Note: the PDK is modified. The flow below ran on IHP SG13G2 with a modified .lib file, in which the cells' delays, pin capacitances and power were randomly rescaled. The results are therefore not those of the original IHP SG13G2. The other PDK files (.lef, .gds, wire RC) are unchanged.

[src/rtl/deser_arbiter_pkg.sv]
// -----------------------------------------------------------------------------
// deser_arb_pkg
// Shared types and constants for the deserializer round-robin arbiter:
//   arb_state_t - controller FSM states
//   BYTE_W      - width of one transferred byte
//   DEF_N_REQ   - default number of requesters
// -----------------------------------------------------------------------------
package deser_arb_pkg;

    localparam int BYTE_W    = 8;
    localparam int DEF_N_REQ = 4;

    typedef enum logic [2:0] {
        IDLE,
        SHIFT,
        WAIT_RDY,
        FORWARD,
        ACK
    } arb_state_t;

endpackage

[src/rtl/deser_arbiter_if.sv]
// -----------------------------------------------------------------------------
// deser_arbiter_if
// Bundles the requester, deserializer and queue signals of deser_arbiter.
//   master : the arbiter side (drives grant/done, deserializer controls, queue)
//   slave  : the environment side (requesters, deserializer, queue)
// -----------------------------------------------------------------------------
interface deser_arbiter_if
    import deser_arb_pkg::*;
#(
    parameter int N_REQ = DEF_N_REQ,
    parameter int IDX_W = $clog2(N_REQ)
);
    // requester side
    logic [N_REQ-1:0]        req_in;
    logic [N_REQ*BYTE_W-1:0] req_byte_in;
    logic [N_REQ-1:0]        grant_out;
    logic [N_REQ-1:0]        done_out;
    // deserializer side
    logic                    des_data_out;
    logic                    des_write_out;
    logic                    des_status_in;
    logic                    des_data_ready_in;
    logic [BYTE_W-1:0]       des_data_in;
    logic                    des_ack_out;
    // queue side
    logic [BYTE_W-1:0]       q_data_out;
    logic [IDX_W-1:0]        q_src_out;
    logic                    q_valid_out;
    logic                    q_ready_in;
    logic                    mismatch_out;

    modport master (
        input  req_in, req_byte_in, des_status_in, des_data_ready_in, des_data_in, q_ready_in,
        output grant_out, done_out, des_data_out, des_write_out, des_ack_out,
               q_data_out, q_src_out, q_valid_out, mismatch_out
    );

    modport slave (
        output req_in, req_byte_in, des_status_in, des_data_ready_in, des_data_in, q_ready_in,
        input  grant_out, done_out, des_data_out, des_write_out, des_ack_out,
               q_data_out, q_src_out, q_valid_out, mismatch_out
    );

endinterface

[src/rtl/deser_arbiter_rr_picker.sv]
// -----------------------------------------------------------------------------
// rr_picker
// Combinational round-robin selector: finds the first set bit of req searching
// upward from ptr, wrapping modulo N_REQ.
//   req        in  N_REQ  request vector
//   ptr        in  IDX_W  search start position
//   win_onehot out N_REQ  one-hot winner (0 when no request)
//   win_idx    out IDX_W  index of the winner
//   win_valid  out 1      at least one request present
// -----------------------------------------------------------------------------
module rr_picker
    import deser_arb_pkg::*;
#(
    parameter int N_REQ = DEF_N_REQ,
    parameter int IDX_W = $clog2(N_REQ)
)(
    input  logic [N_REQ-1:0] req,
    input  logic [IDX_W-1:0] ptr,
    output logic [N_REQ-1:0] win_onehot,
    output logic [IDX_W-1:0] win_idx,
    output logic             win_valid
);

    always_comb begin
        int               pos;
        logic [IDX_W-1:0] pos_i;
        win_onehot = '0;
        win_idx    = '0;
        win_valid  = 1'b0;
        pos        = 0;
        pos_i      = '0;
        for (int k = 0; k < N_REQ; k++) begin
            pos = int'(ptr) + k;
            if (pos >= N_REQ) pos = pos - N_REQ;
            pos_i = IDX_W'(pos);
            if (!win_valid && req[pos_i]) begin
                win_valid         = 1'b1;
                win_onehot[pos_i] = 1'b1;
                win_idx           = pos_i;
            end
        end
    end

endmodule

[src/rtl/deser_arbiter.sv]
// -----------------------------------------------------------------------------
// deser_arbiter
// Shares one deserializer among N_REQ byte producers. The granted byte is
// shifted LSB-first through the write/status handshake, the reassembled byte
// is forwarded to the queue tagged with its source index, and the
// deserializer is acknowledged. A sticky flag records any byte that came back
// different from what was sent.
//   reset         in  asynchronous, active-high
//   clock_100KHz  in  system clock
//   bus           master modport of deser_arbiter_if (requesters,
//                 deserializer and queue signals; all outputs registered)
// -----------------------------------------------------------------------------
module deser_arbiter
    import deser_arb_pkg::*;
#(
    parameter int N_REQ = DEF_N_REQ,
    parameter int IDX_W = $clog2(N_REQ)
)(
    input  logic            reset,
    input  logic            clock_100KHz,
    deser_arbiter_if.master bus
);

    arb_state_t        state;
    logic [IDX_W-1:0]  ptr;
    logic [IDX_W-1:0]  idx_q;
    logic [BYTE_W-1:0] byte_q;
    logic [2:0]        cnt;

    logic [N_REQ-1:0]  win_onehot;
    logic [IDX_W-1:0]  win_idx;
    logic              win_valid;

    rr_picker #(.N_REQ(N_REQ), .IDX_W(IDX_W)) u_picker (
        .req        (bus.req_in),
        .ptr        (ptr),
        .win_onehot (win_onehot),
        .win_idx    (win_idx),
        .win_valid  (win_valid)
    );

    always_ff @(posedge clock_100KHz or posedge reset) begin
        if (reset) begin
            state             <= IDLE;
            ptr               <= '0;
            idx_q             <= '0;
            byte_q            <= '0;
            cnt               <= '0;
            bus.grant_out     <= '0;
            bus.done_out      <= '0;
            bus.des_data_out  <= 1'b0;
            bus.des_write_out <= 1'b0;
            bus.des_ack_out   <= 1'b0;
            bus.q_data_out    <= '0;
            bus.q_src_out     <= '0;
            bus.q_valid_out   <= 1'b0;
            bus.mismatch_out  <= 1'b0;
        end else begin
            case (state)
                IDLE: begin
                    // status high means the deserializer is empty and ready
                    if (bus.des_status_in && win_valid) begin
                        byte_q            <= bus.req_byte_in[{win_idx, 3'b000} +: BYTE_W];
                        idx_q             <= win_idx;
                        bus.grant_out     <= win_onehot;
                        bus.des_write_out <= 1'b1;
                        bus.des_data_out  <= bus.req_byte_in[{win_idx, 3'b000}];
                        cnt               <= '0;
                        state             <= SHIFT;
                    end
                end
                SHIFT: begin
                    // a bit is taken only on edges where the deserializer is ready
                    if (bus.des_write_out && bus.des_status_in) begin
                        cnt <= cnt + 3'd1;
                        if (cnt == 3'd7) begin
                            bus.des_write_out <= 1'b0;
                            bus.des_data_out  <= 1'b0;
                            state             <= WAIT_RDY;
                        end else begin
                            bus.des_data_out  <= byte_q[cnt + 3'd1];
                        end
                    end
                end
                WAIT_RDY: begin
                    if (bus.des_data_ready_in) begin
                        bus.q_data_out  <= bus.des_data_in;
                        bus.q_src_out   <= idx_q;
                        bus.q_valid_out <= 1'b1;
                        if (bus.des_data_in != byte_q) bus.mismatch_out <= 1'b1;
                        state           <= FORWARD;
                    end
                end
                FORWARD: begin
                    if (bus.q_ready_in) begin
                        bus.q_valid_out <= 1'b0;
                        bus.des_ack_out <= 1'b1;
                        // grant_out is already the one-hot of idx_q
                        bus.done_out    <= bus.grant_out;
                        ptr             <= (idx_q == IDX_W'(N_REQ - 1)) ? '0 : idx_q + 1'b1;
                        state           <= ACK;
                    end
                end
                ACK: begin
                    bus.des_ack_out <= 1'b0;
                    bus.done_out    <= '0;
                    bus.grant_out   <= '0;
                    state           <= IDLE;
                end
                default: state <= IDLE;
            endcase
        end
    end

endmodule

[src/flat_wrapper.sv]
// flat-port wrapper written by rule: the top's interface ports become plain ports
module deser_arbiter_flat import deser_arb_pkg::*;
#(
    parameter int N_REQ = DEF_N_REQ,
    parameter int IDX_W = $clog2(N_REQ)
)
  (reset, clock_100KHz, bus_req_in, bus_req_byte_in, bus_des_status_in, bus_des_data_ready_in, bus_des_data_in, bus_q_ready_in, bus_grant_out, bus_done_out, bus_des_data_out, bus_des_write_out, bus_des_ack_out, bus_q_data_out, bus_q_src_out, bus_q_valid_out, bus_mismatch_out);
  deser_arbiter_if #(.N_REQ(N_REQ), .IDX_W(IDX_W)) bus_i ();
  input  logic reset;
  input  logic clock_100KHz;
  input wire logic [$bits(bus_i.req_in)-1:0] bus_req_in;
  input wire logic [$bits(bus_i.req_byte_in)-1:0] bus_req_byte_in;
  input wire logic [$bits(bus_i.des_status_in)-1:0] bus_des_status_in;
  input wire logic [$bits(bus_i.des_data_ready_in)-1:0] bus_des_data_ready_in;
  input wire logic [$bits(bus_i.des_data_in)-1:0] bus_des_data_in;
  input wire logic [$bits(bus_i.q_ready_in)-1:0] bus_q_ready_in;
  output wire logic [$bits(bus_i.grant_out)-1:0] bus_grant_out;
  output wire logic [$bits(bus_i.done_out)-1:0] bus_done_out;
  output wire logic [$bits(bus_i.des_data_out)-1:0] bus_des_data_out;
  output wire logic [$bits(bus_i.des_write_out)-1:0] bus_des_write_out;
  output wire logic [$bits(bus_i.des_ack_out)-1:0] bus_des_ack_out;
  output wire logic [$bits(bus_i.q_data_out)-1:0] bus_q_data_out;
  output wire logic [$bits(bus_i.q_src_out)-1:0] bus_q_src_out;
  output wire logic [$bits(bus_i.q_valid_out)-1:0] bus_q_valid_out;
  output wire logic [$bits(bus_i.mismatch_out)-1:0] bus_mismatch_out;
  assign bus_i.req_in = bus_req_in;
  assign bus_i.req_byte_in = bus_req_byte_in;
  assign bus_i.des_status_in = bus_des_status_in;
  assign bus_i.des_data_ready_in = bus_des_data_ready_in;
  assign bus_i.des_data_in = bus_des_data_in;
  assign bus_i.q_ready_in = bus_q_ready_in;
  assign bus_grant_out = bus_i.grant_out;
  assign bus_done_out = bus_i.done_out;
  assign bus_des_data_out = bus_i.des_data_out;
  assign bus_des_write_out = bus_i.des_write_out;
  assign bus_des_ack_out = bus_i.des_ack_out;
  assign bus_q_data_out = bus_i.q_data_out;
  assign bus_q_src_out = bus_i.q_src_out;
  assign bus_q_valid_out = bus_i.q_valid_out;
  assign bus_mismatch_out = bus_i.mismatch_out;
  deser_arbiter #(.N_REQ(N_REQ), .IDX_W(IDX_W)) u_core (.reset(reset), .clock_100KHz(clock_100KHz), .bus(bus_i));
endmodule
[config.mk]
export PLATFORM = ihp-sg13g2
export DESIGN_NAME = deser_arbiter_flat
export DESIGN_NICKNAME = d
export VERILOG_FILES = /design/src/rtl/deser_arbiter_pkg.sv /design/src/rtl/deser_arbiter_if.sv /design/src/rtl/deser_arbiter_rr_picker.sv /design/src/rtl/deser_arbiter.sv /design/src/flat_wrapper.sv
export SDC_FILE = /design/constraint.sdc
export NUM_CORES = 1
export LEC_CHECK = 0
export BUFFER_PORTS_ARGS = -buffer_cell sg13g2_buf_2
export CELL_PAD_IN_SITES_DETAIL_PLACEMENT = 0
export CELL_PAD_IN_SITES_GLOBAL_PLACEMENT = 1
export CORE_UTILIZATION = 35
export CTS_CLUSTER_DIAMETER = 40
export DETAILED_ROUTE_END_ITERATION = 10
export LIB_FILES = /design/modified/sg13g2_stdcell_typ_1p20V_25C.lib
export PLACE_DENSITY_LB_ADDON = 0.1
export SLEW_MARGIN = 10
export SYNTH_ARGS = -nofsm -noshare
export SYNTH_HDL_FRONTEND = slang
export SYNTH_SLANG_ARGS = --single-unit
export TNS_END_PERCENT = 1
[constraint.sdc]
create_clock -name clock_100KHz -period 1.75 [get_ports clock_100KHz]
set_input_delay 0.175 -clock clock_100KHz [delete_from_list [all_inputs] [get_ports clock_100KHz]]
set_output_delay 0.175 -clock clock_100KHz [all_outputs]
set_load 0.05 [all_outputs]
[ihp-sg13g2_excerpts/config.mk]
# Some lines of ihp-sg13g2/config.mk
# A value set with ?= is a default, which the design's own settings replace.
export DONT_USE_CELLS += \
sg13g2_lgcp_1 \
sg13g2_sighold \
sg13g2_slgcp_1 \
sg13g2_dfrbp_2
export IO_PLACER_V ?= Metal2
export IO_PLACER_H ?= Metal3
export MIN_ROUTING_LAYER    ?= Metal2
export MAX_ROUTING_LAYER    ?= Metal5
[ihp-sg13g2_excerpts/tech.lef]
# Some lines of ihp-sg13g2/lef/sg13g2_tech.lef
LAYER Metal2
  TYPE ROUTING ;
  DIRECTION VERTICAL ;
  PITCH 0.48 ;
  WIDTH 0.20 ;
END Metal2
LAYER Metal3
  TYPE ROUTING ;
  DIRECTION HORIZONTAL ;
  PITCH 0.42 ;
  WIDTH 0.20 ;
END Metal3
LAYER Metal4
  TYPE ROUTING ;
  DIRECTION VERTICAL ;
  PITCH 0.48 ;
  WIDTH 0.20 ;
END Metal4
LAYER Metal5
  TYPE ROUTING ;
  DIRECTION HORIZONTAL ;
  PITCH 0.42 ;
  WIDTH 0.20 ;
END Metal5
# Some lines of ihp-sg13g2/lef/sg13g2_stdcell.lef
SITE CoreSite
  CLASS CORE ;
  SIZE 0.48 BY 3.78 ;
END CoreSite
[ihp-sg13g2_excerpts/setRC.tcl]
# Some lines of ihp-sg13g2/setRC.tcl
# kohm/um and pF/um, for estimates until the routed wires are extracted.
set_layer_rc -layer Metal2 -resistance 2.53519E-03 -capacitance 1.69121E-04
set_layer_rc -layer Metal3 -resistance 1.54329E-03 -capacitance 1.82832E-04
set_layer_rc -layer Metal4 -resistance 6.31424E-04 -capacitance 1.66454E-04
set_layer_rc -layer Metal5 -resistance 6.84051E-04 -capacitance 8.57431E-05
set_wire_rc -signal -resistance 2.07259E-03 -capacitance 1.73072E-04
set_wire_rc -clock -resistance 2.48603E-03 -capacitance 1.44812E-04
[ihp-sg13g2_excerpts/modified/cells.lib]
/* Modified .lib (not the original IHP SG13G2 values) */
/* An excerpt, not the whole library; the values are the modified ones that the flow read. It holds,
   for a selection of cell families, the type with the most instances after synthesis of run 1. Some
   cells of the worst setup path after layout of run 1 are included. Delay tables are given for some
   arcs of that path, cut to the rows and columns near its slews and loads. Of an arc's conditions,
   only those that set its delay on the path are kept. Further tables are examples, with their first
   few index points only. Everything else is left out. */
/* /design/modified/sg13g2_stdcell_typ_1p20V_25C.lib (modified) */
library (sg13g2_stdcell_typ_1p20V_25C) {
  delay_model : table_lookup;
  capacitive_load_unit (1,pf);
  leakage_power_unit : "1pW";
  time_unit : "1ns";
  voltage_unit : "1V";
  nom_voltage : 1.2;
  power_lut_template (POWER_7x7ds1) {
    variable_1 : input_transition_time;
    variable_2 : total_output_net_capacitance;
  }
  lu_table_template (TIMING_DELAY_7x7ds1) {
    variable_1 : input_net_transition;
    variable_2 : total_output_net_capacitance;
  }
  power_lut_template (passive_POWER_7x1ds1) {
    variable_1 : input_transition_time;
  }
  cell (sg13g2_a21oi_1) {
    area : 9.072;
    cell_leakage_power : 192.321;
    pin (Y) {
      direction : "output";
      function : "!((A1*A2)+B1)";
    }
    pin (A1) {
      direction : "input";
      capacitance : 0.002381;
      rise_capacitance : 0.00235888;
      fall_capacitance : 0.00240312;
    }
    pin (A2) {
      direction : "input";
      capacitance : 0.0024091;
      rise_capacitance : 0.0024457;
      fall_capacitance : 0.0023725;
    }
    pin (B1) {
      direction : "input";
      capacitance : 0.00227385;
      rise_capacitance : 0.00232955;
      fall_capacitance : 0.00221815;
    }
  }
  cell (sg13g2_a221oi_1) {
    area : 14.5152;
    pin (Y) {
      direction : "output";
      function : "!((A1*A2)+(B1*B2)+C1)";
      timing () {
        related_pin : "C1";
        timing_sense : negative_unate;
        timing_type : combinational;
        when : "(!A1 * !A2 * B1 * !B2)";
        cell_rise (TIMING_DELAY_7x7ds1) {
          index_1 ("0.0186, 0.0966");
          index_2 ("0.001, 0.0234");
          values ( \
            "0.0577936, 0.216491", \
            "0.0847717, 0.247171" \
          );
        }
      }
    }
    pin (A1) {
      direction : "input";
      capacitance : 0.00234357;
      rise_capacitance : 0.00232359;
      fall_capacitance : 0.00236356;
    }
    pin (A2) {
      direction : "input";
      capacitance : 0.00237195;
      rise_capacitance : 0.0024101;
      fall_capacitance : 0.00233381;
    }
    pin (B1) {
      direction : "input";
      capacitance : 0.00231038;
      rise_capacitance : 0.00230381;
      fall_capacitance : 0.00231695;
    }
    pin (B2) {
      direction : "input";
      capacitance : 0.00238627;
      rise_capacitance : 0.00243735;
      fall_capacitance : 0.00233519;
    }
    pin (C1) {
      direction : "input";
      capacitance : 0.00225616;
      rise_capacitance : 0.00231736;
      fall_capacitance : 0.00219496;
    }
  }
  cell (sg13g2_and2_1) {
    area : 9.072;
    cell_leakage_power : 238.065;
    pin (X) {
      direction : "output";
      function : "(A*B)";
      timing () {
        related_pin : "A";
        timing_sense : positive_unate;
        timing_type : combinational;
        cell_rise (TIMING_DELAY_7x7ds1) {
          index_1 ("0.0186, 0.0966");
          index_2 ("0.001, 0.0234");
          values ( \
            "0.101435, 0.206675", \
            "0.150685, 0.257415" \
          );
        }
      }
    }
    pin (A) {
      direction : "input";
      capacitance : 0.00294937;
      rise_capacitance : 0.00295147;
      fall_capacitance : 0.00294726;
    }
    pin (B) {
      direction : "input";
      capacitance : 0.0029419;
      rise_capacitance : 0.00300382;
      fall_capacitance : 0.00287998;
    }
  }
  cell (sg13g2_buf_4) {
    area : 14.5152;
    cell_leakage_power : 786.035;
    pin (X) {
      direction : "output";
      function : "A";
    }
    pin (A) {
      direction : "input";
      capacitance : 0.00307278;
      rise_capacitance : 0.00320314;
      fall_capacitance : 0.00294244;
    }
  }
  cell (sg13g2_buf_8) {
    area : 23.5872;
    pin (X) {
      direction : "output";
      function : "A";
      timing () {
        related_pin : "A";
        timing_sense : positive_unate;
        timing_type : combinational;
        cell_rise (TIMING_DELAY_7x7ds1) {
          index_1 ("0.174, 0.3294");
          index_2 ("0.001, 0.1872, 0.312");
          values ( \
            "0.146662, 0.240877, 0.294971", \
            "0.190767, 0.290516, 0.344172" \
          );
        }
      }
    }
    pin (A) {
      direction : "input";
      capacitance : 0.0071096;
      rise_capacitance : 0.00722835;
      fall_capacitance : 0.00699086;
    }
  }
  cell (sg13g2_dfrbpq_1) {
    area : 48.9888;
    cell_leakage_power : 587.093;
    pin (Q) {
      direction : "output";
      function : "IQ";
      timing () {
        related_pin : "CLK";
        timing_sense : non_unate;
        timing_type : rising_edge;
        cell_rise (TIMING_DELAY_7x7ds1) {
          index_1 ("0.0186, 0.0966, 0.174");
          index_2 ("0.0234, 0.039, 0.0648");
          values ( \
            "0.294669, 0.35228, 0.447867", \
            "0.345404, 0.403168, 0.498279", \
            "0.379383, 0.437132, 0.532229" \
          );
        }
      }
    }
    pin (CLK) {
      direction : "input";
      capacitance : 0.00232653;
      rise_capacitance : 0.00249425;
      fall_capacitance : 0.00213085;
      internal_power () {
        rise_power (passive_POWER_7x1ds1) {
          index_1 ("0.0186, 0.0966");
          values ( \
            "0.0129248, 0.0124728" \
          );
        }
      }
    }
    pin (D) {
      direction : "input";
      capacitance : 0.00119248;
      rise_capacitance : 0.00118401;
      fall_capacitance : 0.00120096;
    }
    pin (RESET_B) {
      direction : "input";
      capacitance : 0.00427279;
      rise_capacitance : 0.00428114;
      fall_capacitance : 0.00426584;
    }
    ff (IQ,IQN) {
      clear : "RESET_B'";
      clocked_on : "CLK";
      next_state : "D";
    }
  }
  cell (sg13g2_inv_1) {
    area : 5.4432;
    cell_leakage_power : 124.116;
    pin (Y) {
      direction : "output";
      function : "!(A)";
      timing () {
        related_pin : "A";
        timing_sense : negative_unate;
        timing_type : combinational;
        cell_rise (TIMING_DELAY_7x7ds1) {
          index_1 ("0.0186, 0.0966, 0.174");
          index_2 ("0.001, 0.0234");
          values ( \
            "0.0341374, 0.140929", \
            "0.0661234, 0.211449", \
            "0.0821024, 0.26731" \
          );
        }
      }
    }
    pin (A) {
      direction : "input";
      capacitance : 0.00306817;
      rise_capacitance : 0.00312354;
      fall_capacitance : 0.00301281;
    }
  }
  cell (sg13g2_mux2_1) {
    area : 18.144;
    cell_leakage_power : 307.924;
    pin (X) {
      direction : "output";
      function : "(!S*A0)+(S*A1)";
      timing () {
        related_pin : "A0";
        timing_sense : positive_unate;
        timing_type : combinational;
        cell_fall (TIMING_DELAY_7x7ds1) {
          index_1 ("0.0186, 0.0966");
          index_2 ("0.001, 0.0234");
          values ( \
            "0.114679, 0.202507", \
            "0.151964, 0.241079" \
          );
        }
      }
      internal_power () {
        related_pin : "S";
        rise_power (POWER_7x7ds1) {
          index_1 ("0.0186, 0.0966, 0.174");
          index_2 ("0.001, 0.0234, 0.039");
          values ( \
            "0.0123444, 0.012862, 0.0128994", \
            "0.0122202, 0.0127116, 0.012791", \
            "0.0121778, 0.0125728, 0.0126566" \
          );
        }
      }
    }
    pin (A0) {
      direction : "input";
      capacitance : 0.00294738;
      rise_capacitance : 0.00299239;
      fall_capacitance : 0.00290236;
    }
    pin (A1) {
      direction : "input";
      capacitance : 0.00305769;
      rise_capacitance : 0.00310251;
      fall_capacitance : 0.00301286;
    }
    pin (S) {
      direction : "input";
      capacitance : 0.00535333;
      rise_capacitance : 0.00540239;
      fall_capacitance : 0.00530427;
    }
  }
  cell (sg13g2_nand2_1) {
    area : 7.2576;
    cell_leakage_power : 105.619;
    pin (Y) {
      direction : "output";
      function : "!(A*B)";
    }
    pin (A) {
      direction : "input";
      capacitance : 0.00337654;
      rise_capacitance : 0.00342534;
      fall_capacitance : 0.00332774;
    }
    pin (B) {
      direction : "input";
      capacitance : 0.0034844;
      rise_capacitance : 0.00362236;
      fall_capacitance : 0.00334643;
    }
  }
  cell (sg13g2_nand2b_1) {
    area : 9.072;
    pin (Y) {
      direction : "output";
      function : "!(!A_N*B)";
      timing () {
        related_pin : "A_N";
        timing_sense : positive_unate;
        timing_type : combinational;
        cell_rise (TIMING_DELAY_7x7ds1) {
          index_1 ("0.0186, 0.0966, 0.174");
          index_2 ("0.001, 0.0234, 0.039");
          values ( \
            "0.0838647, 0.189276, 0.259345", \
            "0.13756, 0.243891, 0.314261", \
            "0.171425, 0.278728, 0.348987" \
          );
        }
      }
    }
    pin (A_N) {
      direction : "input";
      capacitance : 0.00262335;
      rise_capacitance : 0.00265836;
      fall_capacitance : 0.00258834;
    }
    pin (B) {
      direction : "input";
      capacitance : 0.00353968;
      rise_capacitance : 0.00367814;
      fall_capacitance : 0.00340124;
    }
  }
  cell (sg13g2_nor2_1) {
    area : 7.2576;
    cell_leakage_power : 140.141;
    pin (Y) {
      direction : "output";
      function : "!(A+B)";
      timing () {
        related_pin : "A";
        timing_sense : negative_unate;
        timing_type : combinational;
        cell_rise (TIMING_DELAY_7x7ds1) {
          index_1 ("0.0186, 0.0966, 0.174");
          index_2 ("0.001, 0.0234");
          values ( \
            "0.0465622, 0.191938", \
            "0.0728278, 0.226484", \
            "0.0870995, 0.256628" \
          );
        }
      }
    }
    pin (A) {
      direction : "input";
      capacitance : 0.00243254;
      rise_capacitance : 0.00240974;
      fall_capacitance : 0.00245534;
    }
    pin (B) {
      direction : "input";
      capacitance : 0.00233525;
      rise_capacitance : 0.00239422;
      fall_capacitance : 0.00227627;
    }
  }
  cell (sg13g2_o21ai_1) {
    area : 9.072;
    cell_leakage_power : 258.346;
    pin (Y) {
      direction : "output";
      function : "!((A1+A2)*B1)";
      timing () {
        related_pin : "A1";
        timing_sense : negative_unate;
        timing_type : combinational;
        cell_rise (TIMING_DELAY_7x7ds1) {
          index_1 ("0.0186, 0.0966, 0.174");
          index_2 ("0.001, 0.0234, 0.039");
          values ( \
            "0.0681783, 0.2281, 0.337604", \
            "0.0972553, 0.261153, 0.370945", \
            "0.116162, 0.28944, 0.399635" \
          );
        }
      }
      internal_power () {
        related_pin : "B1";
        rise_power (POWER_7x7ds1) {
          index_1 ("0.0186, 0.0966");
          index_2 ("0.001, 0.0234, 0.039");
          values ( \
            "0.00201958, 0.00263202, 0.00262293", \
            "0.00183669, 0.00235055, 0.00239703" \
          );
        }
      }
    }
    pin (A1) {
      direction : "input";
      capacitance : 0.00397843;
      rise_capacitance : 0.00408773;
      fall_capacitance : 0.00386913;
    }
    pin (A2) {
      direction : "input";
      capacitance : 0.00394191;
      rise_capacitance : 0.0041625;
      fall_capacitance : 0.00372132;
    }
    pin (B1) {
      direction : "input";
      capacitance : 0.00378736;
      rise_capacitance : 0.00389355;
      fall_capacitance : 0.00368118;
    }
  }
  cell (sg13g2_or2_1) {
    area : 9.072;
    cell_leakage_power : 250.471;
    pin (X) {
      direction : "output";
      function : "(A+B)";
      timing () {
        related_pin : "A";
        timing_sense : positive_unate;
        timing_type : combinational;
        cell_rise (TIMING_DELAY_7x7ds1) {
          index_1 ("0.0186, 0.0966");
          index_2 ("0.001, 0.0234, 0.039");
          values ( \
            "0.0535484, 0.116224, 0.157485", \
            "0.0888539, 0.152027, 0.193338" \
          );
        }
      }
    }
    pin (A) {
      direction : "input";
      capacitance : 0.00214781;
      rise_capacitance : 0.00213959;
      fall_capacitance : 0.00215603;
    }
    pin (B) {
      direction : "input";
      capacitance : 0.00199849;
      rise_capacitance : 0.0020436;
      fall_capacitance : 0.00195338;
    }
  }
  cell (sg13g2_xor2_1) {
    area : 14.5152;
    cell_leakage_power : 316.037;
    pin (X) {
      direction : "output";
      function : "(A^B)";
      timing () {
        related_pin : "A";
        timing_sense : non_unate;
        timing_type : combinational;
        cell_rise (TIMING_DELAY_7x7ds1) {
          index_1 ("0.0186, 0.0966");
          index_2 ("0.001, 0.0234, 0.039");
          values ( \
            "0.0892638, 0.289814, 0.42717", \
            "0.132756, 0.340126, 0.477929" \
          );
        }
      }
    }
    pin (A) {
      direction : "input";
      capacitance : 0.00591763;
      rise_capacitance : 0.00598806;
      fall_capacitance : 0.00584719;
    }
    pin (B) {
      direction : "input";
      capacitance : 0.00528968;
      rise_capacitance : 0.00537327;
      fall_capacitance : 0.00520608;
    }
  }
}
The following results are with the modified .lib, not the original.
==> After elaboration in Yosys (flattened, before gate mapping) <==
Cells that the tools add are included.
{ "totals": {"out_inout_bits": 23, "elab_cells": 143, "inputBits": 49, "reg_bits": 41} }
{ "classes": {"addsub": 9, "n_mux": 63, "eq_ne": 12, "shift": 1, "n_lt_le_gt_ge": 14, "bitwise": 3, "reduce_logical": 27} }
{ "ops": {"columns": ["operator", "count"], "rows": [
  ["indexed part select 32 x 6 -> 8 bit", 1],
  ["two-way mux 4 bit", 6],
  ["two-way mux 1 bit", 23],
  ["two-way mux 3 bit", 7],
  ["two-way mux 2 bit", 9],
  ["case mux 4 bit (2 select lines)", 2],
  ["< comparator 2 x 3 -> 1 bit (second input constant)", 4],
  ["OR 4 bit", 3],
  ["case mux 3 bit (4 select lines)", 1],
  ["binary-select mux 1 bit (select 2 bit)", 5],
  ["AND reduction 2 bit", 5],
  [">= comparator 3 bit (second input constant)", 3],
  ["logical AND 1 bit", 9],
  ["AND reduction 3 bit", 3],
  ["demux 1 bit (select 2 bit)", 4],
  [">= comparator 2 x 1 -> 1 bit (second input constant)", 4],
  ["!= test 8 bit", 1],
  ["case mux 1 bit (2 select lines)", 4],
  ["nonzero test 2 bit", 4],
  ["subtractor 2 x 1 -> 2 bit (second input constant)", 4],
  ["adder 2 x 2 -> 3 bit (second input constant)", 2],
  ["equality test 3 x 2 -> 1 bit (second input constant)", 2],
  ["equality test 3 bit (second input constant)", 2],
  ["< comparator 5 x 6 -> 1 bit (second input constant)", 1],
  ["15 further kinds", 20]
]} }

==> Longest topological paths before layout <==
Gate-level depths: netlist of run 1.
{ "depth": {"word_depth": 18, "mapped_depth": 9, "mapped_depth_nobuf": 6} }

==> Modules after synthesis <==
A second synthesis of run 1 with hierarchy kept.
{ "hier_totals": {"cells_unflattened": 219, "hier_area_um2": 4283.8} }
{ "by_module_without_submodules": {"columns": ["module", "area_per_inst_um2", "cells_each", "seq_area_each_um2", "n_inst"], "rows": [
  ["deser_arbiter", 3939.1, 188, 2008.5, 1],
  ["rr_picker", 344.7, 31, 0.0, 1]
]} }

==> Least setup slack after synthesis of run 1 <==
OpenSTA, ideal clock, no wires.
{ "synth_timing": {"path_type": "register -> register", "from": "reg u_core.ptr[1]", "to": "reg u_core.byte_q[3]", "synth_period_minus_slack_ns": 1.404, "slack_ns": 0.346, "n_path_buf": 3, "stages_incl_launch_ff": 8, "arrival_time_ns": 1.239, "cell_sequence": "dfrbpq_1 > buf_8 > o21ai_1 > a221oi_1 > buf_4 > buf_16 > mux4_1 > mux2_1"} }
{ "synth_via": {"elab_chain_len": 16, "word_cells_on_any_way": 40, "classes_between": "7 x add/sub; 4 x order compare; 1 x shift; 20 x mux; 8 x reduce/logical"} }
{ "synth_lines": {"columns": ["element", "line", "source"], "rows": [
  ["start: declaration", "deser_arbiter.sv:25", "logic [IDX_W-1:0] ptr;"],
  ["start signal: assignment", "deser_arbiter.sv:100", "ptr <= (idx_q == IDX_W'(N_REQ - 1)) ? '0 : idx_q + 1'b1;"],
  ["parallel branches: the longest is 16 deep, another holds adder 2 x 1 -> 3 bit", null, null],
  ["end signal: assignment", "deser_arbiter.sv:63", "byte_q <= bus.req_byte_in[{win_idx, 3'b000} +: BYTE_W];"],
  ["end: declaration", "deser_arbiter.sv:27", "logic [BYTE_W-1:0] byte_q;"]
]} }
Parallel ways; which one is timed is not known. The select of a mux whose other input is x is not followed.
A chain may end at the register's enable or synchronous reset.

==> Final worst setup path of run 1 <==
{ "layout_timing": {"from": "reg u_core.ptr[1]", "to": "reg u_core.byte_q[2]"} }
Same word-level chain as after synthesis.

==> Use of the excerpt's cells after synthesis of run 1 <==
{ "synth_cell_usage": {"columns": ["lib_cell", "count", "area_um2"], "rows": [
  ["dfrbpq_1", 41, 2008.5],
  ["mux2_1", 24, 435.5],
  ["o21ai_1", 21, 190.5],
  ["nor2_1", 21, 152.4],
  ["nand2_1", 18, 130.6],
  ["a21oi_1", 16, 145.2],
  ["inv_1", 12, 65.3],
  ["xor2_1", 8, 116.1],
  ["nand2b_1", 5, 45.4],
  ["buf_4", 4, 58.1],
  ["or2_1", 4, 36.3],
  ["a221oi_1", 3, 43.5],
  ["and2_1", 3, 27.2],
  ["buf_8", 2, 47.2],
  ["types not in the excerpt (16)", 44, 732.9],
  ["total", 226, 4234.7]
]} }

==> Cell delays on the worst setup path of the routed design of run 1 <==
Loads are pin plus wire capacitance. Wire resistance can move a delay away from a plain table lookup.
{ "layout_path_start": {"path_type": "register -> register", "launch_clock_arrival_ns": 0.2879} }
{ "layout_arcs": {"columns": ["lib_cell", "pins", "edge_in_out", "wire_delay_in_ns", "input_transition_ns", "output_load_pF", "cell_delay_ns"], "rows": [
  ["dfrbpq_1", "CLK to Q", "rise to rise", 0.0000, 0.0563, 0.0307, 0.3460],
  ["nand2b_1", "A_N to Y", "rise to rise", 0.0003, 0.1729, 0.0058, 0.1938],
  ["a21oi_1", "A2 to Y", "rise to fall", 0.0000, 0.0748, 0.0032, 0.0706],
  ["a221oi_1", "C1 to Y", "fall to rise", 0.0000, 0.0540, 0.0154, 0.1727],
  ["buf_8", "A to X", "rise to rise", 0.0002, 0.2376, 0.0868, 0.2080],
  ["mux4_1", "S0 to X", "rise to fall", 0.0023, 0.0762, 0.0081, 0.2945],
  ["mux2_1", "A0 to X", "fall to fall", 0.0001, 0.0616, 0.0016, 0.1377]
]} }
{ "layout_capture": {"arrival_time_ns": 1.7142, "required_ns": 1.8841, "slack_ns": 0.1699} }

The following results are with the modified .lib, not the original.
==> results of run 1 <==
state kept, by name, indices dropped and copies added, names as in the netlist, 2 cells and up:
signal / count
u_core.bus.q_data_out: 8
u_core.state: 3
u_core.bus.done_out: 4
u_core.bus.q_src_out: 2
u_core.byte_q: 8
u_core.ptr: 2
u_core.idx_q: 2
u_core.cnt: 3
u_core.bus.grant_out: 4
final cells by class:
| class | instances | area, µm² |
|---|---|---|
| Multi-Input combinational cell | 160 | 1930 |
| Timing Repair Buffer | 96 | 846 |
| Clock buffer | 16 | 194 |
| Inverter | 12 | 65.3 |
| Fill cell | 721 | 6540 |
| Sequential cell | 41 | 2010 |
critical path: stages, from the launching register on:
cell	delay (ns)
sg13g2_dfrbpq_1	0.35
sg13g2_nand2b_1	0.19
sg13g2_a21oi_1	0.07
sg13g2_a221oi_1	0.17
sg13g2_buf_8	0.21
sg13g2_mux4_1	0.29
sg13g2_mux2_1	0.14
through the flow:
stage	util	power, W	hold slack [ns]
detailed placement	0.417	0.00214	0.369
finish	0.435	0.00255	0.140
floorplan	-	0.00204	0.321
CTS	0.434	0.00257	0.124
global route	0.435	0.00266	0.0986
global placement	0.417	0.00214	0.370
path summary, 6_finish.rpt:
path                       slack, ns                     from                       end  cells after the start
setup / recovery                0.17            u_core.ptr[1]          u_core.byte_q[2]                      6
hold / removal                  0.14       bus_des_data_in[2]  u_core.bus.q_data_out[2]                      2
setup reg to reg                0.17            u_core.ptr[1]          u_core.byte_q[2]                      6
hold reg to reg                 0.38  u_core.bus.mismatch_out   u_core.bus.mismatch_out                      1
max in group asynchronous       1.02                    reset  u_core.bus.q_data_out[6]                      3
min in group asynchronous       0.41                    reset           u_core.state[1]                      2
timing repair:
item	in CTS	in global routing
endpoints found under the setup margin	0	7
setup buffers	0	0
resized for setup	0	2
kinds of logic after synthesis:
family                 after synthesis  share of synthesized area
flip-flops                          41                      0.474
XOR/XNOR                            10                     0.0343
AND/OR/NAND/NOR                     70                      0.138
buffers and inverters               25                     0.0711
multiplexers                        32                      0.171
AO/OA/AOI/OAI                       48                      0.112
power by group through the flow:
stage	clock network [W]	logic [W]	registers, W
2_1_floorplan	0	0.000286	0.00175
3_3_place_gp	0	0.000406	0.00173
3_5_place_dp	0	0.000409	0.00173
4_1_cts	0.000447	0.000412	0.00171
5_1_grt	0.000490	0.000448	0.00172
6_report	0.000432	0.000410	0.00171
per-layer routing:
metal	wire, µm	up-vias
Metal4	30	0
Metal2	4400	809
Metal5	0	-
Metal1	-	1017
Metal3	4010	4
placed cells by master (no fill, tap or decap), types with 6 or more instances in the layout:
cell type        count
sg13g2_mux2_1       24
sg13g2_inv_1        12
sg13g2_nor2_1       21
sg13g2_mux4_1        7
sg13g2_nand2_1      18
sg13g2_buf_2        80
sg13g2_o21ai_1      21
sg13g2_dfrbpq_1     41
sg13g2_buf_1        22
sg13g2_xor2_1        8
sg13g2_a21oi_1      16
sg13g2_buf_4         9
sg13g2_nand3_1       6
==> qor.txt, run 1 <==
=================================================================================
Part of the total power dissipated in combinational logic                   0.161
Final cell count without fillers                                              325
# clock sinks                                                                  41
Switching power                                                        0.000456 W
Max-fanout violation count                                                      0
Outcome                                                              complete, no violations
Number of clock buffers inserted by TritonCTS                                   9
Die height                                                                 145 µm
Final antenna-violating net count                                               0
1st-iter DRT viols                                                             66
Number of unique standard cell types used by synthesis                         30
Total vias in the final route                                                1830
Post-synthesis instance total                                                 226
Leakage power of the design                                                622 nW
Clk pin slew, worst setup/hold paths                                      0.06 ns
Setup repair after global routing missed its margin                         false
Final clock period utilization by the worst path                            0.903
Share of the yosys chip area belonging to registers                         0.474
Fraction of power consumed by the clock network                             0.170
Synth area leader                                                    sg13g2_dfrbpq_1
Synth top cells by count                                             41 x sg13g2_dfrbpq_1, 24 x sg13g2_mux2_1, 21 x sg13g2_nor2_1, 21 x sg13g2_o21ai_1, 18 x sg13g2_nand2_1
Portion of synthesized cell area occupied by the leading cell type          0.474
Class of the tightest hold or removal check                          primary input to register
Number of storage elements in the synthesis netlist                            41
Total standard cell area after synthesis                                 4230 µm²
Mean instance size in the synthesized netlist                            18.7 µm²
Synthesis warning total                                                         1
Maximum achievable frequency                                              633 MHz
Final hold violations                                                           0
NumNets Final                                                                 369
Worst setup skew after layout                                          0.00641 ns
Layer with the highest usage after global routing                          Metal2
Share of total power in sequential cells                                    0.669
H-tree lvl count                                                                3
HPWL after detailed placement                                             6700 µm
Synth Flop Type                                                      sg13g2_dfrbpq_1
Max-slew headroom                                                           0.890
Total count of max-transition violations in the final report                    0
Avg WL per Cell                                                           26.0 µm
Fraction of power spent switching nets                                      0.179
Antenna violations before repair                                                0
Metal3 layer usage reported by global route                                0.0985
Pre-CTS setup slack                                                     0.0932 ns
First-pass GRT wire length                                               13300 µm
Via count of the first global-routing pass                                   2091
Per-cell via count in the routed design                                      5.63
First-pass iteration count of the detailed router                               4
Kind of end point of the critical path                                   register
Worst EP required                                                         1.88 ns
Starting density of the core                                                0.366
Worst path arrival time                                                   1.71 ns
Port Buffers                                                                   71
Most numerous cell in the Yosys netlist                              sg13g2_dfrbpq_1
Worst Path Max Fanout                                                           8
Int Pwr                                                                 0.00209 W
Area of the die                                                         21000 µm²
Number of tap instances                                                         0
Metal2 capacity usage during global routing                                 0.133
Detailed Route WL                                                         8440 µm
Width of the chip                                                          145 µm
Drc violations                                                                  0
Placed Cells                                                                  309
CTS tree                                                                    built
Routability cong.                                                           0.539
Overall global routing resource usage                                      0.0570
Setup-failing EPs final                                                         0
Largest buffer count on any clock path                                          2
Antenna Diode Count                                                             0
Latest clock arrival within the worst-skew pair                           0.29 ns
Area growth from synthesis to final layout                                  19.0%
DP Area                                                                  4830 µm²
Pwr Density                                                            506 nW/µm²
Total negative slack for setup checks                                        0 ns
Fraction of layout instances using a drive strength above 1                 0.295
Pin count of the biggest net entering global routing                            9
Post-route cell area                                                     5040 µm²
Max-cap viol count                                                              0
Post-CTS Hold Fix Bufs                                                          0
Worst IR Drop VDD                                                         3.47 mV
Core Region                                                             11600 µm²
Measured slew at the worst slew-check pin                                0.277 ns
Count of pins on the block boundary                                            72
Number of nets in the synthesized netlist                                     275
Clk root buf                                                         sg13g2_buf_4
Kind of launch point of the worst setup path                             register
Min cycle time layout                                                     1.58 ns
GR Layer Usage Metal4                                                           0
Critical path start-end classification                               register to register
Dominant cells by area after synthesis                               sg13g2_dfrbpq_1 47%, sg13g2_mux2_1 10%, sg13g2_mux4_1 6.3%
Total overflow reported by the global router                                    0
Post-layout worst setup margin                                           0.170 ns
Number of cell rows                                                            28
=================================================================================
Power figures use the tool's default switching activity.
==> run 2: changes to the inputs <==
Settings changed: CORE_UTILIZATION 35 to 42.
The following results are with the modified .lib, not the original.
==> run 2 against run 1 <==
Core utilization up 8.0 points. Clock power decreased by 0.9%. Combinational power barely moved. Register-to-register slack got worse by 0.03 ns. Sequential cell count stayed put. Global-route usage up 0.81 points. Die area decreased by 13%.
==> qor.txt, run 2 (synthesis results as in run 1) <==
====================================================================================
Outcome                                                                 complete, no violations   unchanged
Largest buffer count on any clock path                                             2   unchanged
Int Pwr                                                                    0.00209 W   about the same
Number of tap instances                                                            0   unchanged
Core Region                                                                 9810 µm²   was 11600 µm²
Setup repair after global routing missed its margin                            false   unchanged
Worst-path cell chain                                                   nand2b_1, a21oi_1, a221oi_1, buf_4, buf_1, mux2_1, mux2_1   was nand2b_1, a21oi_1, a221oi_1, buf_8, mux4_1, mux2_1
Fraction of power spent switching nets                                         0.178   was 0.179
Routability cong.                                                              0.578   was 0.539
Leakage power of the design                                                   465 nW   was 622 nW
Count of pins on the block boundary                                               72   unchanged
Cell class contributing the biggest share of worst-path delay           buffers and inverters   was multiplexers
Fraction of layout instances using a drive strength above 1                    0.296   was 0.295
Tot Pwr                                                                    0.00255 W   about the same
Die height                                                                    135 µm   was 145 µm
NumNets Final                                                                    372   was 369
Worst reg2reg setup slack                                                    0.14 ns   was 0.17 ns
Drc violations                                                                     0   unchanged
Port Buffers                                                                      71   unchanged
Latest clock arrival within the worst-skew pair                              0.28 ns   was 0.29 ns
Delay of the slowest cell on the worst path                                  0.31 ns   was 0.35 ns
Post-route cell area                                                        5050 µm²   was 5040 µm²
1st-iter DRT viols                                                                68   was 66
Clk pin slew, worst setup/hold paths                                         0.05 ns   was 0.06 ns
Number of clock buffers inserted by TritonCTS                                      9   unchanged
HPWL after detailed placement                                                6680 µm   was 6700 µm
Final clock period utilization by the worst path                               0.920   was 0.903
Total vias in the final route                                                   1842   was 1830
Detailed Route WL                                                            8250 µm   was 8440 µm
CP Depth                                                                           7   was 6
Pwr Density                                                               504 nW/µm²   was 506 nW/µm²
Commonest non-fill, non-tap cell in the layout                          sg13g2_buf_2   unchanged
Final antenna-violating net count                                                  0   unchanged
DP Area                                                                     4850 µm²   was 4830 µm²
Slowest CP cell                                                         sg13g2_dfrbpq_1   unchanged
Avg WL per Cell                                                              25.2 µm   was 26.0 µm
Smallest hold slack                                                         0.147 ns   was 0.140 ns
Measured slew at the worst slew-check pin                                   0.442 ns   was 0.277 ns
Area growth from synthesis to final layout                                     19.3%   was 19.0%
Worst path arrival time                                                      1.73 ns   was 1.71 ns
Via count of the first global-routing pass                                      2106   was 2091
Registers with the most flip-flops                                      u_core.bus.q_data_out: 8 flops, u_core.byte_q: 8 flops   unchanged
CTS tree                                                                       built   unchanged
Class of the tightest hold or removal check                             primary input to register   unchanged
Share of total power in sequential cells                                       0.670   was 0.669
# clock sinks                                                                     41   unchanged
Max-cap viol count                                                                 0   unchanged
Worst IR Drop VDD                                                            4.70 mV   was 3.47 mV
Count of buffering cells on the critical path with inverters included              2   was 1
First-pass GRT wire length                                                  13200 µm   was 13300 µm
Max-slew headroom                                                              0.824   was 0.890
Total overflow reported by the global router                                       0   unchanged
Min cycle time layout                                                        1.61 ns   was 1.58 ns
Max-fanout violation count                                                         0   unchanged
Final cell count without fillers                                                 328   was 325
Worst Path Max Fanout                                                              8   unchanged
Overall global routing resource usage                                         0.0651   was 0.0570
Area of the die                                                            18300 µm²   was 21000 µm²
Critical path start-end classification                                  register to register   unchanged
Post-CTS setup-driven buffer insertion count                                       0   unchanged
Kind of launch point of the worst setup path                                register   unchanged
Kind of end point of the critical path                                      register   unchanged
Worst EP required                                                            1.87 ns   was 1.88 ns
Antenna violations before repair                                                   0   unchanged
Cell mode on critical path                                              sg13g2_mux2_1
Placed Cells                                                                     312   was 309
Pin count of the biggest net entering global routing                               9   unchanged
Maximum achievable frequency                                                 621 MHz   was 633 MHz
Fraction of power consumed by the clock network                                0.168   was 0.170
Starting density of the core                                                   0.432   was 0.366
First-pass iteration count of the detailed router                                  3   was 4
Part of the total power dissipated in combinational logic                      0.162   was 0.161
Final hold violations                                                              0   unchanged
Clk root buf                                                            sg13g2_buf_4   unchanged
Top library cells by usage in the layout, fill and taps aside           81 x sg13g2_buf_2, 41 x sg13g2_dfrbpq_1, 24 x sg13g2_mux2_1, 24 x sg13g2_buf_1   was 80 x sg13g2_buf_2, 41 x sg13g2_dfrbpq_1, 24 x sg13g2_mux2_1
Setup-failing EPs final                                                            0   unchanged
Length in cells of the worst reg-to-reg path                                       7   was 6
Number of cell rows                                                               26   was 28
Switching power                                                           0.000453 W   was 0.000456 W
Total count of max-transition violations in the final report                       0   unchanged
Width of the chip                                                             135 µm   was 145 µm
Worst setup skew after layout                                             0.00883 ns   was 0.00641 ns
H-tree lvl count                                                                   3   unchanged
Total negative slack for setup checks                                           0 ns   unchanged
Antenna Diode Count                                                                0   unchanged
Number of cells on the worst hold path                                             2   unchanged
Per-cell via count in the routed design                                         5.62   was 5.63
Post-CTS Hold Fix Bufs                                                             0   unchanged
====================================================================================
-- run 2: cell count changes in the layout (fill, tap and decap cells not counted) --
cell,previous run,this run
sg13g2_buf_1,22,24
sg13g2_buf_2,80,81
sg13g2_buf_8,1,0
sg13g2_buf_4,9,10
-- run 2: power groups by stage --
stage | Sequential [W] | Clock (W) | Combinational (W)
after global placement | 0.00173 | 0 | 0.000406
after CTS | 0.00171 | 0.000444 | 0.000413
after floorplan | 0.00175 | 0 | 0.000286
final | 0.00171 | 0.000428 | 0.000412
after global routing | 0.00172 | 0.000488 | 0.000449
after detailed placement | 0.00173 | 0 | 0.000411
-- run 2: metal layers --
metal,global-route usage,share of wire,vias up,wire length (µm)
Metal5,0,0,-,0
Metal4,0,0.0074,0,61
Metal1,-,-,1022,-
Metal3,0.113,0.48,8,3950
Metal2,0.151,0.51,812,4240
-- run 2: through the flow --
| stage | setup slack [ns] | utilization |
|---|---|---|
| after floorplan | 0.227 | - |
| after global placement | 0.136 | 0.495 |
| after detailed placement | 0.0973 | 0.495 |
| after CTS | 0.0679 | 0.514 |
| after global routing | 0.0531 | 0.515 |
| final | 0.140 | 0.515 |
-- run 2: path summary, 6_finish.rpt --
check,from,to
setup / recovery,u_core.ptr[1],u_core.byte_q[0]
hold / removal,bus_des_data_in[3],u_core.bus.q_data_out[3]
setup reg to reg,u_core.ptr[1],u_core.byte_q[0]
hold reg to reg,u_core.bus.mismatch_out,u_core.bus.mismatch_out
max in group asynchronous,reset,u_core.byte_q[1]
min in group asynchronous,reset,u_core.state[2]
-- run 2: cell type report --
type	count	area [µm²]
Clock buffer	16	194
Timing Repair Buffer	99	860
Sequential cell	41	2010
Inverter	12	65.3
Fill cell	589	4760
Multi-Input combinational cell	160	1930
-- run 2: what timing repair did --
action	CTS	global route
endpoints found under the hold margin	0	0
setup endpoints to repair	0	2
gates resized for setup	0	1
==> run 3: changes to the inputs <==
Settings changed: CORE_MARGIN from default to 18, PLACE_DENSITY from default to 0.83, PLACE_DENSITY_LB_ADDON 0.1 to default.
The following results are with the modified .lib, not the original.
==> run 3 against run 2 <==
Critical path depth is 1 lower. Fmax decreased by 0.24%. Sequential power about the same. Highest routed layer unchanged. Power decreased by 0.29%. Core utilization decreased by 0.48 points. Critical path type unchanged. Clock skew fell by 0.0016 ns. First-iteration DRC count up 75%. Register-to-register slack is essentially flat. Cell area down 0.93%.
==> qor.txt, run 3 (synthesis results as in run 1) <==
============================================================================
Outcome                                                         complete, no violations   unchanged
Smallest hold slack                                                 0.146 ns   was 0.147 ns
Area growth from synthesis to final layout                             18.2%   was 19.3%
Worst path arrival time                                              1.74 ns   was 1.73 ns
Detailed Route WL                                                    8120 µm   was 8250 µm
Routability cong.                                                      0.541   was 0.578
Count of pins on the block boundary                                       72   unchanged
Latest clock arrival within the worst-skew pair                      0.28 ns   about the same
Layer with the highest usage after global routing                     Metal2   unchanged
HPWL after detailed placement                                        6730 µm   was 6680 µm
Total vias in the final route                                           1848   was 1842
Post-layout worst setup margin                                      0.136 ns   was 0.140 ns
NumNets Final                                                            366   was 372
Routed Metal2 length                                                 4380 µm   was 4240 µm
Drc violations                                                             0   unchanged
CTS tree                                                               built   unchanged
Worst Path Max Fanout                                                      7   was 8
Pre-CTS setup slack                                                0.0810 ns   was 0.0973 ns
Avg WL per Cell                                                      25.2 µm   about the same
Number of cell rows                                                       26   unchanged
Metal3 layer usage reported by global route                           0.0973   was 0.113
Number of tap instances                                                    0   unchanged
Metal4 Wirelength                                                     109 µm   was 61 µm
Setup-failing EPs final                                                    0   unchanged
GR Layer Usage Metal4                                                      0   unchanged
Fraction of layout instances using a drive strength above 1            0.304   was 0.296
Antenna violations before repair                                           0   unchanged
Worst EP required                                                    1.88 ns   was 1.87 ns
Per-cell via count in the routed design                                 5.74   was 5.62
First-pass iteration count of the detailed router                          4   was 3
Kind of launch point of the worst setup path                        register   unchanged
Final clock period utilization by the worst path                       0.922   was 0.920
Wire length on Metal3                                                3630 µm   was 3950 µm
Min cycle time layout                                                1.61 ns   about the same
Top library cells by usage in the layout, fill and taps aside   83 x sg13g2_buf_2, 41 x sg13g2_dfrbpq_1, 24 x sg13g2_mux2_1   was 81 x sg13g2_buf_2, 41 x sg13g2_dfrbpq_1, 24 x sg13g2_mux2_1, 24 x sg13g2_buf_1
Antenna Diode Count                                                        0   unchanged
Maximum achievable frequency                                         619 MHz   was 621 MHz
Worst IR Drop VDD                                                    3.69 mV   was 4.70 mV
Total negative slack for setup checks                                   0 ns   unchanged
Leakage power of the design                                           470 nW   was 465 nW
Max-cap viol count                                                         0   unchanged
Class of the tightest hold or removal check                     primary input to register   unchanged
Max-fanout violation count                                                 0   unchanged
Clk root buf                                                    sg13g2_buf_4   unchanged
Finished Core Util                                                     0.510   was 0.515
H-tree lvl count                                                           3   unchanged
Total count of max-transition violations in the final report               0   unchanged
Setup repair after global routing missed its margin                    false   unchanged
Registers with the most flip-flops                              u_core.bus.q_data_out: 8 flops, u_core.byte_q: 8 flops   unchanged
Metal2 capacity usage during global routing                            0.154   was 0.151
Die height                                                            136 µm   was 135 µm
Worst setup skew after layout                                     0.00723 ns   was 0.00883 ns
Commonest non-fill, non-tap cell in the layout                  sg13g2_buf_2   unchanged
Max-slew headroom                                                      0.875   was 0.824
Area of the die                                                    18600 µm²   was 18300 µm²
Final hold violations                                                      0   unchanged
Filler cell count in the final layout                                    584   was 589
Final antenna-violating net count                                          0   unchanged
Kind of end point of the critical path                              register   unchanged
Overall global routing resource usage                                 0.0611   was 0.0651
Measured slew at the worst slew-check pin                           0.312 ns   was 0.442 ns
Starting density of the core                                           0.432   unchanged
First-pass GRT wire length                                          12400 µm   was 13200 µm
Width of the chip                                                     136 µm   was 135 µm
Pin count of the biggest net entering global routing                       9   unchanged
Largest buffer count on any clock path                                     2   unchanged
# clock sinks                                                             41   unchanged
1st-iter DRT viols                                                       119   was 68
Port Buffers                                                              71   unchanged
Via count of the first global-routing pass                              1935   was 2106
Total overflow reported by the global router                               0   unchanged
Post-CTS setup-driven buffer insertion count                               0   unchanged
Pwr Density                                                       507 nW/µm²   was 504 nW/µm²
Critical path start-end classification                          register to register   unchanged
Core Region                                                         9810 µm²   unchanged
Number of clock buffers inserted by TritonCTS                              9   unchanged
Clk pin slew, worst setup/hold paths                                 0.05 ns   about the same
============================================================================
## run 3: critical path: stages, from the launching register on
cell	delay, ns
sg13g2_dfrbpq_1	0.31
sg13g2_inv_1	0.18
sg13g2_o21ai_1	0.11
sg13g2_a21oi_1	0.27
sg13g2_buf_2	0.27
sg13g2_mux4_1	0.19
sg13g2_mux2_1	0.14
## run 3: layout make-up
cell class / count / area [µm²] / share of cell area
Inverter: 12 / 65.3 / 0.0130
Multi-Input combinational cell: 160 / 1930 / 0.385
Timing Repair Buffer: 93 / 813 / 0.162
Clock buffer: 16 / 194 / 0.0388
Sequential cell: 41 / 2010 / 0.401
## run 3: worst paths after layout
path | startpoint | end | slack (ns) | cells past startpoint
worst max-delay path | u_core.ptr[0] | u_core.byte_q[2] | 0.14 | 6
worst min-delay path | bus_des_data_in[6] | u_core.bus.q_data_out[6] | 0.15 | 2
min in group asynchronous | reset | u_core.bus.des_write_out | 0.37 | 2
max in group asynchronous | reset | u_core.bus.mismatch_out | 0.86 | 4
worst max register to register | u_core.ptr[0] | u_core.byte_q[2] | 0.14 | 6
worst min register to register | u_core.bus.mismatch_out | u_core.bus.mismatch_out | 0.38 | 1
## run 3: repair_timing
action	in CTS	in global routing
hold buffers	0	0
resized for setup	0	4
setup endpoints to repair	0	7
## run 3: metrics by stage
step / std cells / power, W / instance area [µm²]
finish: 322 / 0.00254 / 5010
global route: 322 / 0.00263 / 5010
global placement: 306 / 0.00213 / 4800
CTS: 322 / 0.00255 / 5000
floorplan: 226 / 0.00204 / 4230
detailed placement: 306 / 0.00214 / 4800
## run 3: per-layer routing
layer	vias to the layer above	share of wire
Metal5	-	0
Metal2	819	0.54
Metal3	18	0.45
Metal4	0	0.013
Metal1	1011	-
## run 3: power by group
part / total (W) / internal [W] / switching (W)
clock network: 0.000420 / 0.000229 / 0.000191
logic: 0.000410 / 0.000222 / 0.000189
registers: 0.00171 / 0.00164 / 0.0000666
total: 0.00254 / 0.00209 / 0.000446
